`config.mk`:
```
export PLATFORM = ihp-sg13g2
export DESIGN_NAME = bram_pixel_reader
export DESIGN_NICKNAME = d
export VERILOG_FILES = /design/src/rtl/bram_rd_pkg.sv /design/src/rtl/bram_word_fifo2.sv /design/src/rtl/bram_pixel_reader.sv
export SDC_FILE = /design/constraint.sdc
export NUM_CORES = 1
export LEC_CHECK = 0
export ABC_AREA = 0
export BUFFER_PORTS_ARGS = -buffer_cell sg13g2_buf_2
export CAP_MARGIN = 10
export CORE_MARGIN = 20
export CORE_UTILIZATION = 50
export DETAILED_ROUTE_END_ITERATION = 8
export PLACE_DENSITY = 0.7
export SLEW_MARGIN = 40
export SYNTH_ARGS = -nofsm -noshare
export SYNTH_HDL_FRONTEND = slang
export SYNTH_SLANG_ARGS = --single-unit
```
`constraint.sdc`:
```
create_clock -name clk -period 1.93 [get_ports clk]
set_input_delay 0.0965 -clock clk [delete_from_list [all_inputs] [get_ports clk]]
set_output_delay 0.0965 -clock clk [all_outputs]
set_load 0.05 [all_outputs]
```
`src/rtl/bram_rd_pkg.sv`:
```
// rtl/bram_rd_pkg.sv - shared widths, FSM states and lane index type for the BRAM pixel reader.
package bram_rd_pkg;

  localparam int ADDR_W       = 10;
  localparam int DATA_W       = 64;
  localparam int PIX_W        = 16;
  localparam int PIX_PER_WORD = DATA_W / PIX_W;
  localparam int RD_LATENCY   = 1;

  typedef enum logic [1:0] {IDLE, RUN, DRAIN, DONE} state_t;

  typedef logic [$clog2(PIX_PER_WORD)-1:0] lane_t;

endpackage

```
`src/rtl/bram_word_fifo2.sv`:
```
// rtl/bram_word_fifo2.sv - two-entry word FIFO with combinational head, shared by BRAM reader and writer.
module bram_word_fifo2 #(
  parameter int W = 64
) (
  input  logic         clk,
  input  logic         rst_n,
  input  logic         push,
  input  logic [W-1:0] din,
  input  logic         pop,
  output logic [W-1:0] dout,
  output logic [1:0]   count,
  output logic         full,
  output logic         empty
);

  logic [W-1:0] mem [2];
  logic         wr_ptr;
  logic         rd_ptr;
  logic         do_push;
  logic         do_pop;

  assign full    = (count == 2'd2);
  assign empty   = (count == 2'd0);
  assign do_push = push && !full;
  assign do_pop  = pop && !empty;
  assign dout    = mem[rd_ptr];

  always_ff @(posedge clk or negedge rst_n) begin
    if (!rst_n) begin
      mem[0] <= '0;
      mem[1] <= '0;
      wr_ptr <= 1'b0;
      rd_ptr <= 1'b0;
      count  <= 2'd0;
    end else begin
      if (do_push) begin
        mem[wr_ptr] <= din;
        wr_ptr      <= ~wr_ptr;
      end
      if (do_pop) begin
        rd_ptr <= ~rd_ptr;
      end
      count <= count + {1'b0, do_push} - {1'b0, do_pop};
    end
  end

endmodule

```
`src/rtl/bram_pixel_reader.sv`:
```
// rtl/bram_pixel_reader.sv - Avalon-MM BRAM read master that unpacks 64-bit words into a 16-bit pixel stream.
module bram_pixel_reader
  import bram_rd_pkg::*;
(
  input  logic              clk,
  input  logic              reset_n,
  input  logic              start,
  input  logic [ADDR_W-1:0] base_addr,
  input  logic [ADDR_W:0]   word_count,
  output logic              busy,
  output logic              done,
  output logic [ADDR_W-1:0] address,
  output logic              chipselect,
  output logic              write,
  output logic [7:0]        byteenable,
  output logic [DATA_W-1:0] writedata,
  output logic              clken,
  input  logic [DATA_W-1:0] readdata,
  output logic [PIX_W-1:0]  pix_data,
  output logic              pix_valid,
  input  logic              pix_ready,
  output logic              pix_sop,
  output logic              pix_eop
);

  state_t              state, state_nxt;
  logic [ADDR_W-1:0]   addr_q;
  logic [ADDR_W:0]     issue_left;
  logic [ADDR_W:0]     unpack_left;
  logic                inflight;
  logic [DATA_W-1:0]   word_q;
  lane_t               lane_q;
  logic                pix_valid_q;
  logic                first_q;
  logic                word_first_q;
  logic                word_last_q;

  logic                issue, xfer, last_lane, can_load;
  logic                load_fifo, load_bypass, load;
  logic                fifo_push, fifo_full, fifo_empty;
  logic [1:0]          fifo_count;
  logic [DATA_W-1:0]   fifo_dout, load_data;

  assign write      = 1'b0;
  assign byteenable = 8'hFF;
  assign writedata  = '0;
  assign clken      = 1'b1;

  // Credit: fifo_count + inflight < 2, so a landing word always finds a free slot.
  assign issue      = (state == RUN) && !fifo_full && !(inflight && (fifo_count != 2'd0));
  assign chipselect = issue;
  assign address    = issue ? addr_q : '0;

  assign xfer      = pix_valid_q && pix_ready;
  assign last_lane = (lane_q == lane_t'(PIX_PER_WORD - 1));
  assign can_load  = !pix_valid_q || (xfer && last_lane);

  // A word landing while the FIFO is empty goes straight into the unpacker.
  assign load_fifo   = can_load && !fifo_empty;
  assign load_bypass = can_load && fifo_empty && inflight;
  assign load        = load_fifo || load_bypass;
  assign load_data   = fifo_empty ? readdata : fifo_dout;
  assign fifo_push   = inflight && !load_bypass;

  assign pix_valid = pix_valid_q;
  assign pix_data  = word_q[int'(lane_q)*PIX_W +: PIX_W];
  assign pix_sop   = pix_valid_q && word_first_q && (lane_q == '0);
  assign pix_eop   = pix_valid_q && word_last_q && last_lane;

  bram_word_fifo2 #(.W(DATA_W)) u_fifo (
    .clk   (clk),
    .rst_n (reset_n),
    .push  (fifo_push),
    .din   (readdata),
    .pop   (load_fifo),
    .dout  (fifo_dout),
    .count (fifo_count),
    .full  (fifo_full),
    .empty (fifo_empty)
  );

  always_ff @(posedge clk or negedge reset_n) begin
    if (!reset_n) state <= IDLE;
    else          state <= state_nxt;
  end

  always_comb begin
    state_nxt = state;
    busy      = 1'b0;
    done      = 1'b0;
    case (state)
      IDLE: begin
        if (start) state_nxt = (word_count == '0) ? DONE : RUN;
      end
      RUN: begin
        busy = 1'b1;
        if (issue && (issue_left == (ADDR_W+1)'(1))) state_nxt = DRAIN;
      end
      DRAIN: begin
        busy = 1'b1;
        if (pix_eop && pix_ready && !inflight && fifo_empty) state_nxt = DONE;
      end
      DONE: begin
        done      = 1'b1;
        state_nxt = IDLE;
      end
      default: state_nxt = IDLE;
    endcase
  end

  always_ff @(posedge clk or negedge reset_n) begin
    if (!reset_n) begin
      addr_q       <= '0;
      issue_left   <= '0;
      unpack_left  <= '0;
      inflight     <= 1'b0;
      word_q       <= '0;
      lane_q       <= '0;
      pix_valid_q  <= 1'b0;
      first_q      <= 1'b0;
      word_first_q <= 1'b0;
      word_last_q  <= 1'b0;
    end else begin
      inflight <= issue;
      if ((state == IDLE) && start) begin
        addr_q      <= base_addr;
        issue_left  <= word_count;
        unpack_left <= word_count;
        first_q     <= 1'b1;
      end else if (issue) begin
        addr_q     <= addr_q + 1'b1;
        issue_left <= issue_left - 1'b1;
      end
      if (load) begin
        word_q       <= load_data;
        lane_q       <= '0;
        pix_valid_q  <= 1'b1;
        word_first_q <= first_q;
        first_q      <= 1'b0;
        word_last_q  <= (unpack_left == (ADDR_W+1)'(1));
        unpack_left  <= unpack_left - 1'b1;
      end else if (xfer) begin
        if (last_lane) pix_valid_q <= 1'b0;
        else           lane_q      <= lane_q + 1'b1;
      end
    end
  end

endmodule
```
==> results of run 1 <==
[worst register-to-register path, stage by stage (launching register included)]
cell	delay [ns]
dfrbpq_1	0.24
nand3_1	0.12
buf_1	0.13
a21oi_2	0.22
buf_2	0.20
buf_1	0.22
mux2_1	0.21
[sequential cells by signal, indices dropped and copies added (netlist names)]
| register | cells |
|---|---|
| inflight | 1 |
| u_fifo.wr_ptr | 1 |
| u_fifo.count | 2 |
| word_first_q | 1 |
| lane_q | 2 |
| word_q | 64 |
| u_fifo.mem | 128 |
| unpack_left | 11 |
| pix_valid | 1 |
| u_fifo.rd_ptr | 1 |
| issue_left | 11 |
| first_q | 1 |
| state | 2 |
| addr_q | 10 |
| word_last_q | 1 |
[cell type report]
class                      instances  area, sq um  area share, %
tie                               74          537           2.07
timing repair buffer             336         3220           12.4
sequential                       237        11600           44.8
multi-input combinational        700         8740           33.7
clock buffer                      42         1690           6.51
inverter                          25          142          0.546
[layer usage]
metal / part of all wire (%) / global-route usage, % / up-vias
Metal1: - / - / 4575
Metal2: 51 / 21.1 / 3971
Metal3: 47 / 15.3 / 148
Metal4: 1.9 / 0.0760 / 2
Metal5: 0.0069 / 0 / -
[kinds of logic after synthesis]
family / share of synthesized area, %
AOI/OAI and AO/OA: 8.07
xor gates and xnor gates: 0.453
buffers and inverters: 9.26
DFF: 51.7
muxes: 19.2
other: 0.0647
and+or+nand+nor: 11.2
[synth_stat cells (3+ instances only)]
master and n:
xor2_1 4, mux4_1 16, nand3_1 23, nand2_1 82, or4_1 3, a21o_1 5
or2_1 7, buf_4 9, buf_8 14, xnor2_1 3, nand3b_1 3, a21oi_1 79
nor2_1 26, inv_1 24, nor4_2 3, buf_2 18, nor4_1 14, or3_1 3
nand2b_1 5, o21ai_1 86, and4_1 4, buf_16 12, and2_1 8, a221oi_1 5
nor3_1 22, nand4_1 8, mux2_1 204, nor2b_1 67, dfrbpq_1 237, a22oi_1 15
buf_1 106
[power groups by stage]
stage          registers (mW)  clock network, mW  logic [mW]
2_1_floorplan            10.7                  0        6.52
3_3_place_gp             11.1                  0        7.54
3_5_place_dp             11.2                  0        7.68
4_1_cts                  11.1               4.26        7.76
5_1_grt                  11.3               4.44        8.43
6_report                 11.1               4.22        7.79
[metrics by stage]
step | area (sq um) | utilization [%]
2_1_floorplan | 23000 | -
3_3_place_gp | 23400 | 53.1
3_5_place_dp | 23400 | 53.2
4_1_cts | 25700 | 58.3
5_1_grt | 25900 | 58.9
6_report | 25900 | 58.9
[worst min path at each step]
stage | cells after the start | endpoint | slack (ns)
CTS | 2 | u_fifo.mem[46]$_DFFE_PN0P_ | 0.0001
global route | 2 | u_fifo.mem[92]$_DFFE_PN0P_ | 0.0002
floorplan | 0 | addr_q[0]$_DFFE_PN0P_ | 0.19
detailed placement | 3 | addr_q[0]$_DFFE_PN0P_ | 0.27
global placement | 3 | addr_q[0]$_DFFE_PN0P_ | 0.26
finish | 2 | u_fifo.mem[8]$_DFFE_PN0P_ | 0.02
[timing repair]
item	in CTS	in global routing
setup buffers	0	0
setup endpoints to repair	0	0
endpoints found under the hold margin	54	20
hold buffers	36	16
==> summary.md, run 1 <==
| Metric | Value |
|---|---|
| Initial antenna violation count | 0 |
| Worst skew pair latency | 0.29 ns |
| Iter 0 DRT Violations | 393 |
| Core area | 44000 sq um |
| Final hold vios | 0 |
| RSZ-0062 raised after global routing | false |
| Final ANT Viol Nets | 0 |
| Reg2reg end | word_q[37]$_DFFE_PN0P_ |
| Req. time, crit path | 1.83 ns |
| Maximum vdd drop | 0.0207 V |
| Syn Area/Cell | 20.0 sq um |
| RePlAce Congestion | 0.584 |
| Synthesis Warnings | 1 |
| Most common cell after layout, fill and taps aside | dfrbpq_1 |
| Worst R2R Setup Slack | 0.48 ns |
| Most used cell, CP | buf_1 |
| Slowest stage cell, crit path | buf_1 |
| DR vias | 8696 |
| Comb power frac | 33.7% |
| Tap cells | 0 |
| Worst Min Path Start | readdata[8] |
| Worst hold-check path type | in -> reg |
| Num CTS Buffers | 39 |
| Top cell type's share of synthesized area | 51.7% |
| Number of global-route vias before repair | 9266 |
| Synth top area cells | dfrbpq_1, mux2_1, o21ai_1, buf_1, a21oi_1 |
| Minimum clock period | 1.73 ns |
| CP delay by family, top | buffers and inverters |
| First-pass GRT wire length | 66100 um |
| Max Freq | 578 MHz |
| Switching power | 6.48 mW |
| Die footprint | 63400 sq um |
| Worst-path maximum fanout | 7 |
| Final Net Count | 1502 |
| Initial DRT Pass Iterations | 4 |
| PnR worst setup slack | 0.201 ns |
| Num rows | 55 |
| Post-DR vias/cell | 6.15 |
| Pins over their slew limit | 0 |
| Total track usage | 8.98% |
| Final Cycle Share | 89.6% |
| Maxcap violations | 0 |
| Share of cells above drive strength 1 | 13.5% |
| Ys flop type | dfrbpq_1 |
| Worst setup endpoint | pix_data[1] |
| Worst path cell trace | buf_1 > buf_1 > mux4_1 > buf_2 |
| Routed WL | 43500 um |
| Final setup fails | 0 |
| Worst Setup End Kind | output pin |
| Port Buf Inserts | 120 |
| Clock network fraction of design power | 18.3% |
| # placed instances | 1320 |
| Die Ht | 252 um |
| Most frequent cells in the layout | dfrbpq_1, mux2_1, buf_1 |
| Skew final | 0.00804 ns |
| Post-cts resize count | 0 |
| Sequential-to-total area share from yosys stat | 51.7% |
| Worst-margin pin slew | 0.360 ns |
| Starting density of the core | 51.0% |
| Sequential share of power | 48.1% |
| Crit Path Class | reg -> out |
| Post-Synthesis Cells | 1123 |
| Reg2reg start | lane_q[1]$_DFFE_PN0P_ |
| N_diodes | 0 |
| Largest net degree at the start of global routing | 9 |
| Worst Path Arrival | 1.63 ns |
| Metal3 wire len | 20500 um |
| H-tree levels | 3 |
| Die W | 252 um |
| Number of fill cells | 2223 |
| Metal2 Routed Length | 22200 um |
| Synthesized flop and latch total | 237 |
| Max-fanout violation count | 0 |
| Setup TNS | 0 ns |
| Status | finished clean |
| Clk pin slew, worst setup/hold paths | 0.03 ns |
| Leakage | 1320 nW |
| Largest stage delay, worst path | 0.35 ns |
| Sw Share | 28.0% |
| Wirelength per Cell | 30.7 um |
| Reg2reg path depth | 6 |
| Netlist cell types | 39 |
| Worst hold slack | 0.0219 ns |
| Metal4 WL | 838 um |
| Nature of the critical path startpoint | flip-flop |
| CTS sink count | 237 |
| Slew headroom | 85.6% |
| Fin cells | 1414 |
| Pre-CTS setup slack | 0.477 ns |
| DRC Markers | 0 |
| Synthesized area | 22400 sq um |
| CP startpoint | lane_q[1]$_DFFE_PN0P_ |
| Post-DP HPWL | 34000 um |
| Power Dens Cells | 892 nW/um^2 |
| Design internal power | 16.6 mW |
| CTS root buffer | buf_8 |
| Area Growth Syn to Fin | 15.5% |
| Maximum clock insertion buffer count | 3 |
| Grt ovf | 0 |
| I/O pin count | 195 |
| Power Total | 23.1 mW |
| Cell taking the most area after synthesis | dfrbpq_1 |
| CTS tree | done |
| WP buf/inv | 3 |
| Crit path depth | 4 |
No activity file was read; power rests on OpenSTA's default activity.
==> run 2: changes to the inputs <==
--- a/config.mk
+++ b/config.mk
@@ -11,7 +11,7 @@
 export CORE_MARGIN = 20
 export CORE_UTILIZATION = 50
 export DETAILED_ROUTE_END_ITERATION = 8
-export PLACE_DENSITY = 0.7
+export PLACE_DENSITY = 0.79
 export SLEW_MARGIN = 40
 export SYNTH_ARGS = -nofsm -noshare
 export SYNTH_HDL_FRONTEND = slang
==> summary.md, run 2 (synthesis results as in run 1) <==
| Metric | Value |
|---|---|
| Status | finished clean |
| Number of global-route vias before repair | 9349 (+0.90%) |
| Metal2 Routed Length | 23300 um (+5.3%) |
| Tap cells | 0 (unchanged) |
| Die W | 252 um (unchanged) |
| Max Freq | 563 MHz (-2.7%) |
| DRC Markers | 0 (unchanged) |
| Post-cts resize count | 0 (unchanged) |
| Worst-margin pin slew | 0.439 ns (+0.0786 ns) |
| Die footprint | 63400 sq um (unchanged) |
| Area Growth Syn to Fin | 14.5% |
| Wirelength per Cell | 31.6 um (+2.7%) |
| Number of fill cells | 2174 (-2.2%) |
| RePlAce Congestion | 0.535 (-8.5%) |
| Leakage | 1350 nW (+1.8%) |
| Nature of the critical path startpoint | flip-flop |
| Largest registers | u_fifo.mem: 128 flops, word_q: 64 flops |
| I/O pin count | 195 (unchanged) |
| Final Net Count | 1484 (-1.2%) |
| Core area | 44000 sq um (unchanged) |
| DR vias | 8841 (+1.7%) |
| PnR worst setup slack | 0.152 ns (-0.0487 ns) |
| Post-DR vias/cell | 6.33 (+3.0%) |
| Minimum clock period | 1.78 ns (+0.0487 ns) |
| Grt ovf | 0 (unchanged) |
| Slew headroom | 82.5% (-3.1 points) |
| First-pass GRT wire length | 66600 um (+0.69%) |
| Max FFs per register | 128 (unchanged) |
| Worst hold-check path type | in -> reg |
| Most frequent cells in the layout | dfrbpq_1, mux2_1, buf_1 |
| Worst Path Arrival | 1.68 ns (+0.05 ns) |
| Maximum clock insertion buffer count | 3 (unchanged) |
| Crit Path Class | reg -> out |
| Maximum vdd drop | 0.00845 V (-59%) |
| Worst-path maximum fanout | 8 (+1) |
| CTS root buffer | buf_8 |
| Num CTS Buffers | 39 (unchanged) |
| Num rows | 55 (unchanged) |
| Total track usage | 9.01% (+0.034 points) |
| Skew final | 0.00566 ns (-0.00239 ns) |
| Largest net degree at the start of global routing | 9 (unchanged) |
| Most flops, register | u_fifo.mem |
| Maxcap violations | 0 (unchanged) |
| N_diodes | 0 (unchanged) |
| Post-DP HPWL | 34500 um (+1.5%) |
| Final hold vios | 0 (unchanged) |
| Initial DRT Pass Iterations | 4 (unchanged) |
| Routed WL | 44000 um (+1.4%) |
| Power Dens Cells | 899 nW/um^2 (+0.82%) |
| H-tree levels | 3 (unchanged) |
| CTS tree | done |
| Metal4 WL | 970 um (+16%) |
| Port Buf Inserts | 120 (unchanged) |
| Metal3 wire len | 19700 um (-3.5%) |
| Clk pin slew, worst setup/hold paths | 0.03 ns (about the same) |
| Worst Setup End Kind | output pin |
| Final Cycle Share | 92.1% (+2.5 points) |
| Final ANT Viol Nets | 0 (unchanged) |
| Initial antenna violation count | 0 (unchanged) |
| Starting density of the core | 51.0% (unchanged) |
| Pre-CTS setup slack | 0.305 ns (-0.172 ns) |
| Die Ht | 252 um (unchanged) |
| Setup TNS | 0 ns (unchanged) |
| Most common cell after layout, fill and taps aside | dfrbpq_1 |
| Final setup fails | 0 (unchanged) |
| RSZ-0062 raised after global routing | false |
| Max-fanout violation count | 0 (unchanged) |
| Share of cells above drive strength 1 | 13.6% (+0.10 points) |
| Worst skew pair latency | 0.29 ns (about the same) |
| Pins over their slew limit | 0 (unchanged) |
| Iter 0 DRT Violations | 485 (+23%) |
| CTS sink count | 237 (unchanged) |
| Req. time, crit path | 1.83 ns (about the same) |
[run 2: power breakdown]
part | switching [mW] | internal (mW)
Sequential | 1.06 | 10.1
Combinational | 4.00 | 3.75
Clock | 1.42 | 2.78
Total | 6.49 | 16.6
[run 2: metrics by stage]
step / hold WS [ns] / cell area, sq um / total power [mW] / instances / utilization, %
final: 0.0207 / 25700 / 23.1 / 1396 / 58.4
after global routing: 0.000495 / 25700 / 24.1 / 1396 / 58.4
after CTS: 0.000260 / 25400 / 23.1 / 1378 / 57.7
after detailed placement: 0.266 / 23400 / 18.8 / 1316 / 53.1
after global placement: 0.262 / 23400 / 18.6 / 1316 / 53.1
after floorplan: 0.192 / 23000 / 17.2 / 1195 / -
[run 2: worst max-delay path, stage by stage (launching register included)]
cell and delay (ns):
dfrbpq_1 0.26, buf_1 0.23, buf_1 0.41, mux4_1 0.34, buf_2 0.15
[run 2: timing repair]
action / 4_1_cts / 5_1_grt
endpoints found under the hold margin: 28 / 27
setup buffers: 0 / 0
hold buffers: 20 / 18
[run 2: final timing paths]
path	start	endpoint	slack (ns)	depth (start not counted)
setup / recovery	lane_q[1]$_DFFE_PN0P_	pix_data[15]	0.15	4
hold / removal	readdata[21]	u_fifo.mem[85]$_DFFE_PN0P_	0.02	2
setup reg to reg	lane_q[1]$_DFFE_PN0P_	u_fifo.mem[80]$_DFFE_PN0P_	0.31	6
hold reg to reg	first_q$_DFFE_PN0P_	word_first_q$_DFFE_PN0P_	0.28	2
max in group asynchronous	reset_n	u_fifo.mem[5]$_DFFE_PN0P_	1.12	4
min in group asynchronous	reset_n	unpack_left[5]$_DFFE_PN0P_	0.10	1
[run 2: layout make-up]
cell class	count	area, sq um	share of cell area, %
multi-input combinational	700	8740	34.0
tie	74	537	2.09
inverter	25	142	0.551
timing repair buffer	318	2980	11.6
clock buffer	42	1690	6.57
sequential	237	11600	45.2
[run 2: layer usage]
| layer | share of wire (%) | track usage [%] |
|---|---|---|
| Metal4 | 2.2 | 0.214 |
| Metal3 | 45 | 14.5 |
| Metal2 | 53 | 22.1 |
| Metal5 | 0 | 0 |
==> run 3: changes to the inputs <==
--- a/config.mk
+++ b/config.mk
@@ -9,9 +9,10 @@
 export BUFFER_PORTS_ARGS = -buffer_cell sg13g2_buf_2
 export CAP_MARGIN = 10
 export CORE_MARGIN = 20
-export CORE_UTILIZATION = 50
+export CORE_UTILIZATION = 55
 export DETAILED_ROUTE_END_ITERATION = 8
-export PLACE_DENSITY = 0.79
+export PLACE_DENSITY = 0.85
+export SETUP_SLACK_MARGIN = 0.5
 export SLEW_MARGIN = 40
 export SYNTH_ARGS = -nofsm -noshare
 export SYNTH_HDL_FRONTEND = slang
==> summary.md, run 3 (synthesis results as in run 1) <==
| Metric | Value |
|---|---|
| Status | finished clean |
| Iter 0 DRT Violations | 723 (+49%) |
| Worst Setup End Kind | flip-flop |
| Number of global-route vias before repair | 9358 (+0.096%) |
| Req. time, crit path | 2.10 ns (+0.27 ns) |
| Die W | 242 um (-3.9%) |
| Clk pin slew, worst setup/hold paths | 0.02 ns (about the same) |
| Die footprint | 58600 sq um (-7.7%) |
| Worst R2R Setup Slack | 0.54 ns (+0.23 ns) |
| Slew headroom | 86.6% (+4.1 points) |
| Worst-path maximum fanout | 8 (unchanged) |
| First-pass GRT wire length | 69000 um (+3.7%) |
| Reg2reg path depth | 8 (+2) |
| Initial antenna violation count | 0 (unchanged) |
| Largest stage delay, worst path | 0.22 ns (-0.19 ns) |
| Post-DR vias/cell | 6.66 (+5.2%) |
| Power Dens Cells | 919 nW/um^2 (+2.2%) |
| Slowest stage cell, crit path | dfrbpq_2 |
| DRC Markers | 0 (unchanged) |
| Num rows | 52 (-5.5%) |
| Skew final | 0.00789 ns (+0.00223 ns) |
| WP buf/inv | 5 (+2) |
| Worst hold slack | 0.0236 ns (+0.00288 ns) |
| CTS root buffer | buf_8 |
| Worst-margin pin slew | 0.336 ns (-0.103 ns) |
| Number of fill cells | 1704 (-22%) |
| Fin cells | 1390 (-0.43%) |
| Reg2reg end | word_q[40]$_DFFE_PN0P_ |
| Core area | 39600 sq um (-10%) |
| CTS sink count | 237 (unchanged) |
| RePlAce Congestion | 0.543 (+1.5%) |
| Crit Path Class | reg -> reg |
| Worst skew pair latency | 0.29 ns (about the same) |
| H-tree levels | 3 (unchanged) |
| Worst path cell trace | nand3_1 > buf_2 > a21oi_2 > buf_8 > buf_1 > buf_2 > buf_1 > mux2_1 |
| Tap cells | 0 (unchanged) |
| Final ANT Viol Nets | 0 (unchanged) |
| Switching power | 6.79 mW (+4.7%) |
| Wirelength per Cell | 33.5 um (+6.0%) |
| RSZ-0062 raised after global routing | true |
| PnR worst setup slack | 0.541 ns (+0.388 ns) |
| Port Buf Inserts | 120 (unchanged) |
| Routed WL | 46500 um (+5.6%) |
| Sw Share | 28.8% (+0.69 points) |
| Setup TNS | 0 ns (unchanged) |
| Post-DP HPWL | 34800 um (+0.90%) |
| Pre-CTS setup slack | 0.289 ns (-0.0160 ns) |
| Num CTS Buffers | 39 (unchanged) |
| WHS Endpoint | u_fifo.mem[2]$_DFFE_PN0P_ |
| Clock network fraction of design power | 17.9% (-0.3 points) |
| Grt ovf | 0 (unchanged) |
| Max FFs per register | 128 (unchanged) |
| Worst Path Arrival | 1.56 ns (-0.12 ns) |
| # placed instances | 1313 (-0.23%) |
| Comb power frac | 34.7% (+1.1 points) |
| Area of the multi-input gates | 8750 sq um (+0.17%) |
| Final Net Count | 1478 (-0.40%) |
| Share of cells above drive strength 1 | 17.1% (+3.4 points) |
| Design internal power | 16.8 mW (+1.2%) |
| Nature of the critical path startpoint | flip-flop |
| Total track usage | 10.2% (+1.1 points) |
| Max Freq | 720 MHz (+28%) |
| Most frequent cells in the layout | dfrbpq_1, mux2_1, buf_2 |
| Largest net degree at the start of global routing | 9 (unchanged) |
| N_diodes | 0 (unchanged) |
| Most common cell after layout, fill and taps aside | dfrbpq_1 |
| Final setup fails | 0 (unchanged) |
| Area Growth Syn to Fin | 14.4% (about the same) |
| Maximum vdd drop | 0.0125 V (+48%) |
| CP delay by family, top | buffers and inverters |
| Starting density of the core | 56.6% (+5.6 points) |
| Max-fanout violation count | 0 (unchanged) |
| Maximum clock insertion buffer count | 3 (unchanged) |
| Most flops, register | u_fifo.mem |
| Sequential share of power | 47.4% (-0.8 points) |
| Minimum clock period | 1.39 ns (-0.388 ns) |
| Final hold vios | 0 (unchanged) |
| Maxcap violations | 0 (unchanged) |
| Initial DRT Pass Iterations | 4 (unchanged) |
| Worst Min Path Start | readdata[2] |
| Final Cycle Share | 72.0% (-20 points) |
| Leakage | 1100 nW (-18%) |
| Largest registers | u_fifo.mem: 128 flops, word_q: 64 flops |
| Worst hold-check path type | in -> reg |
| DR vias | 9257 (+4.7%) |
| Hold path depth | 2 (unchanged) |
| Reg2reg start | lane_q[0]$_DFFE_PN0P_ |
| CTS tree | done |
| Sequential cell area | 11600 sq um (about the same) |
| Die Ht | 242 um (-3.9%) |
| Pins over their slew limit | 0 (unchanged) |
| I/O pin count | 195 (unchanged) |
-- run 3: per-layer routing --
| metal | wire length [um] | global-route usage (%) | share of wire [%] |
|---|---|---|---|
| Metal4 | 2540 | 0.911 | 5.5 |
| Metal5 | 0 | 0 | 0 |
| Metal3 | 19400 | 15.4 | 42 |
| Metal2 | 24500 | 25.5 | 53 |
-- run 3: worst max-delay path by stage --
stage / endpoint / slack (ns) / from / cells after the start
global placement: u_fifo.mem[6]$_DFFE_PN0P_ / 0.43 / lane_q[0]$_DFFE_PN0P_ / 6
floorplan: pix_sop / 0.57 / lane_q[0]$_DFFE_PN0P_ / 3
global route: unpack_left[3]$_DFFE_PN0P_ / 0.47 / lane_q[0]$_DFFE_PN0P_ / 8
detailed placement: word_q[63]$_DFFE_PN0P_ / 0.29 / lane_q[0]$_DFFE_PN0P_ / 7
finish: word_q[40]$_DFFE_PN0P_ / 0.54 / lane_q[0]$_DFFE_PN0P_ / 8
CTS: pix_data[1] / 0.44 / lane_q[1]$_DFFE_PN0P_ / 4
-- run 3: per-stage QoR --
| stage | instance area [sq um] | total power, mW | util (%) |
|---|---|---|---|
| floorplan | 23000 | 17.2 | - |
| global placement | 23300 | 18.5 | 58.9 |
| detailed placement | 23300 | 18.8 | 58.9 |
| CTS | 25500 | 23.3 | 64.3 |
| global route | 25700 | 24.5 | 64.8 |
| finish | 25700 | 23.6 | 64.8 |
-- run 3: worst reg2reg max path: cells and delay by family, from the launching register on --
kind	cells	stage delay [ns]
AOI/OAI and AO/OA	1	0.13
buffers and inverters	5	0.60
muxes	1	0.18
and+or+nand+nor	1	0.14
DFF	1	0.22
-- run 3: area by class of cell --
cell class	instances	area share, %
flip-flops and latches	237	45.2
multi-input cells	700	34.1
repair buffers	312	11.5
clock buffers	42	6.57
inverters	25	0.551
tie cells	74	2.09
-- run 3: repair_timing --
item | 4_1_cts | 5_1_grt
cloned | 0 | 0
resized for setup | 35 | 29
endpoints found under the hold margin | 24 | 1
setup buffers | 6 | 9
setup endpoints to repair | 166 | 184
pin swaps | 2 | 4
hold buffers | 19 | 1
-- run 3: power groups by stage --
stage / Sequential (mW) / Combinational [mW] / Clock (mW)
6_report: 11.2 / 8.20 / 4.21
5_1_grt: 11.4 / 8.77 / 4.41
4_1_cts: 11.2 / 7.93 / 4.23
3_5_place_dp: 11.2 / 7.66 / 0
3_3_place_gp: 11.1 / 7.43 / 0
2_1_floorplan: 10.7 / 6.52 / 0
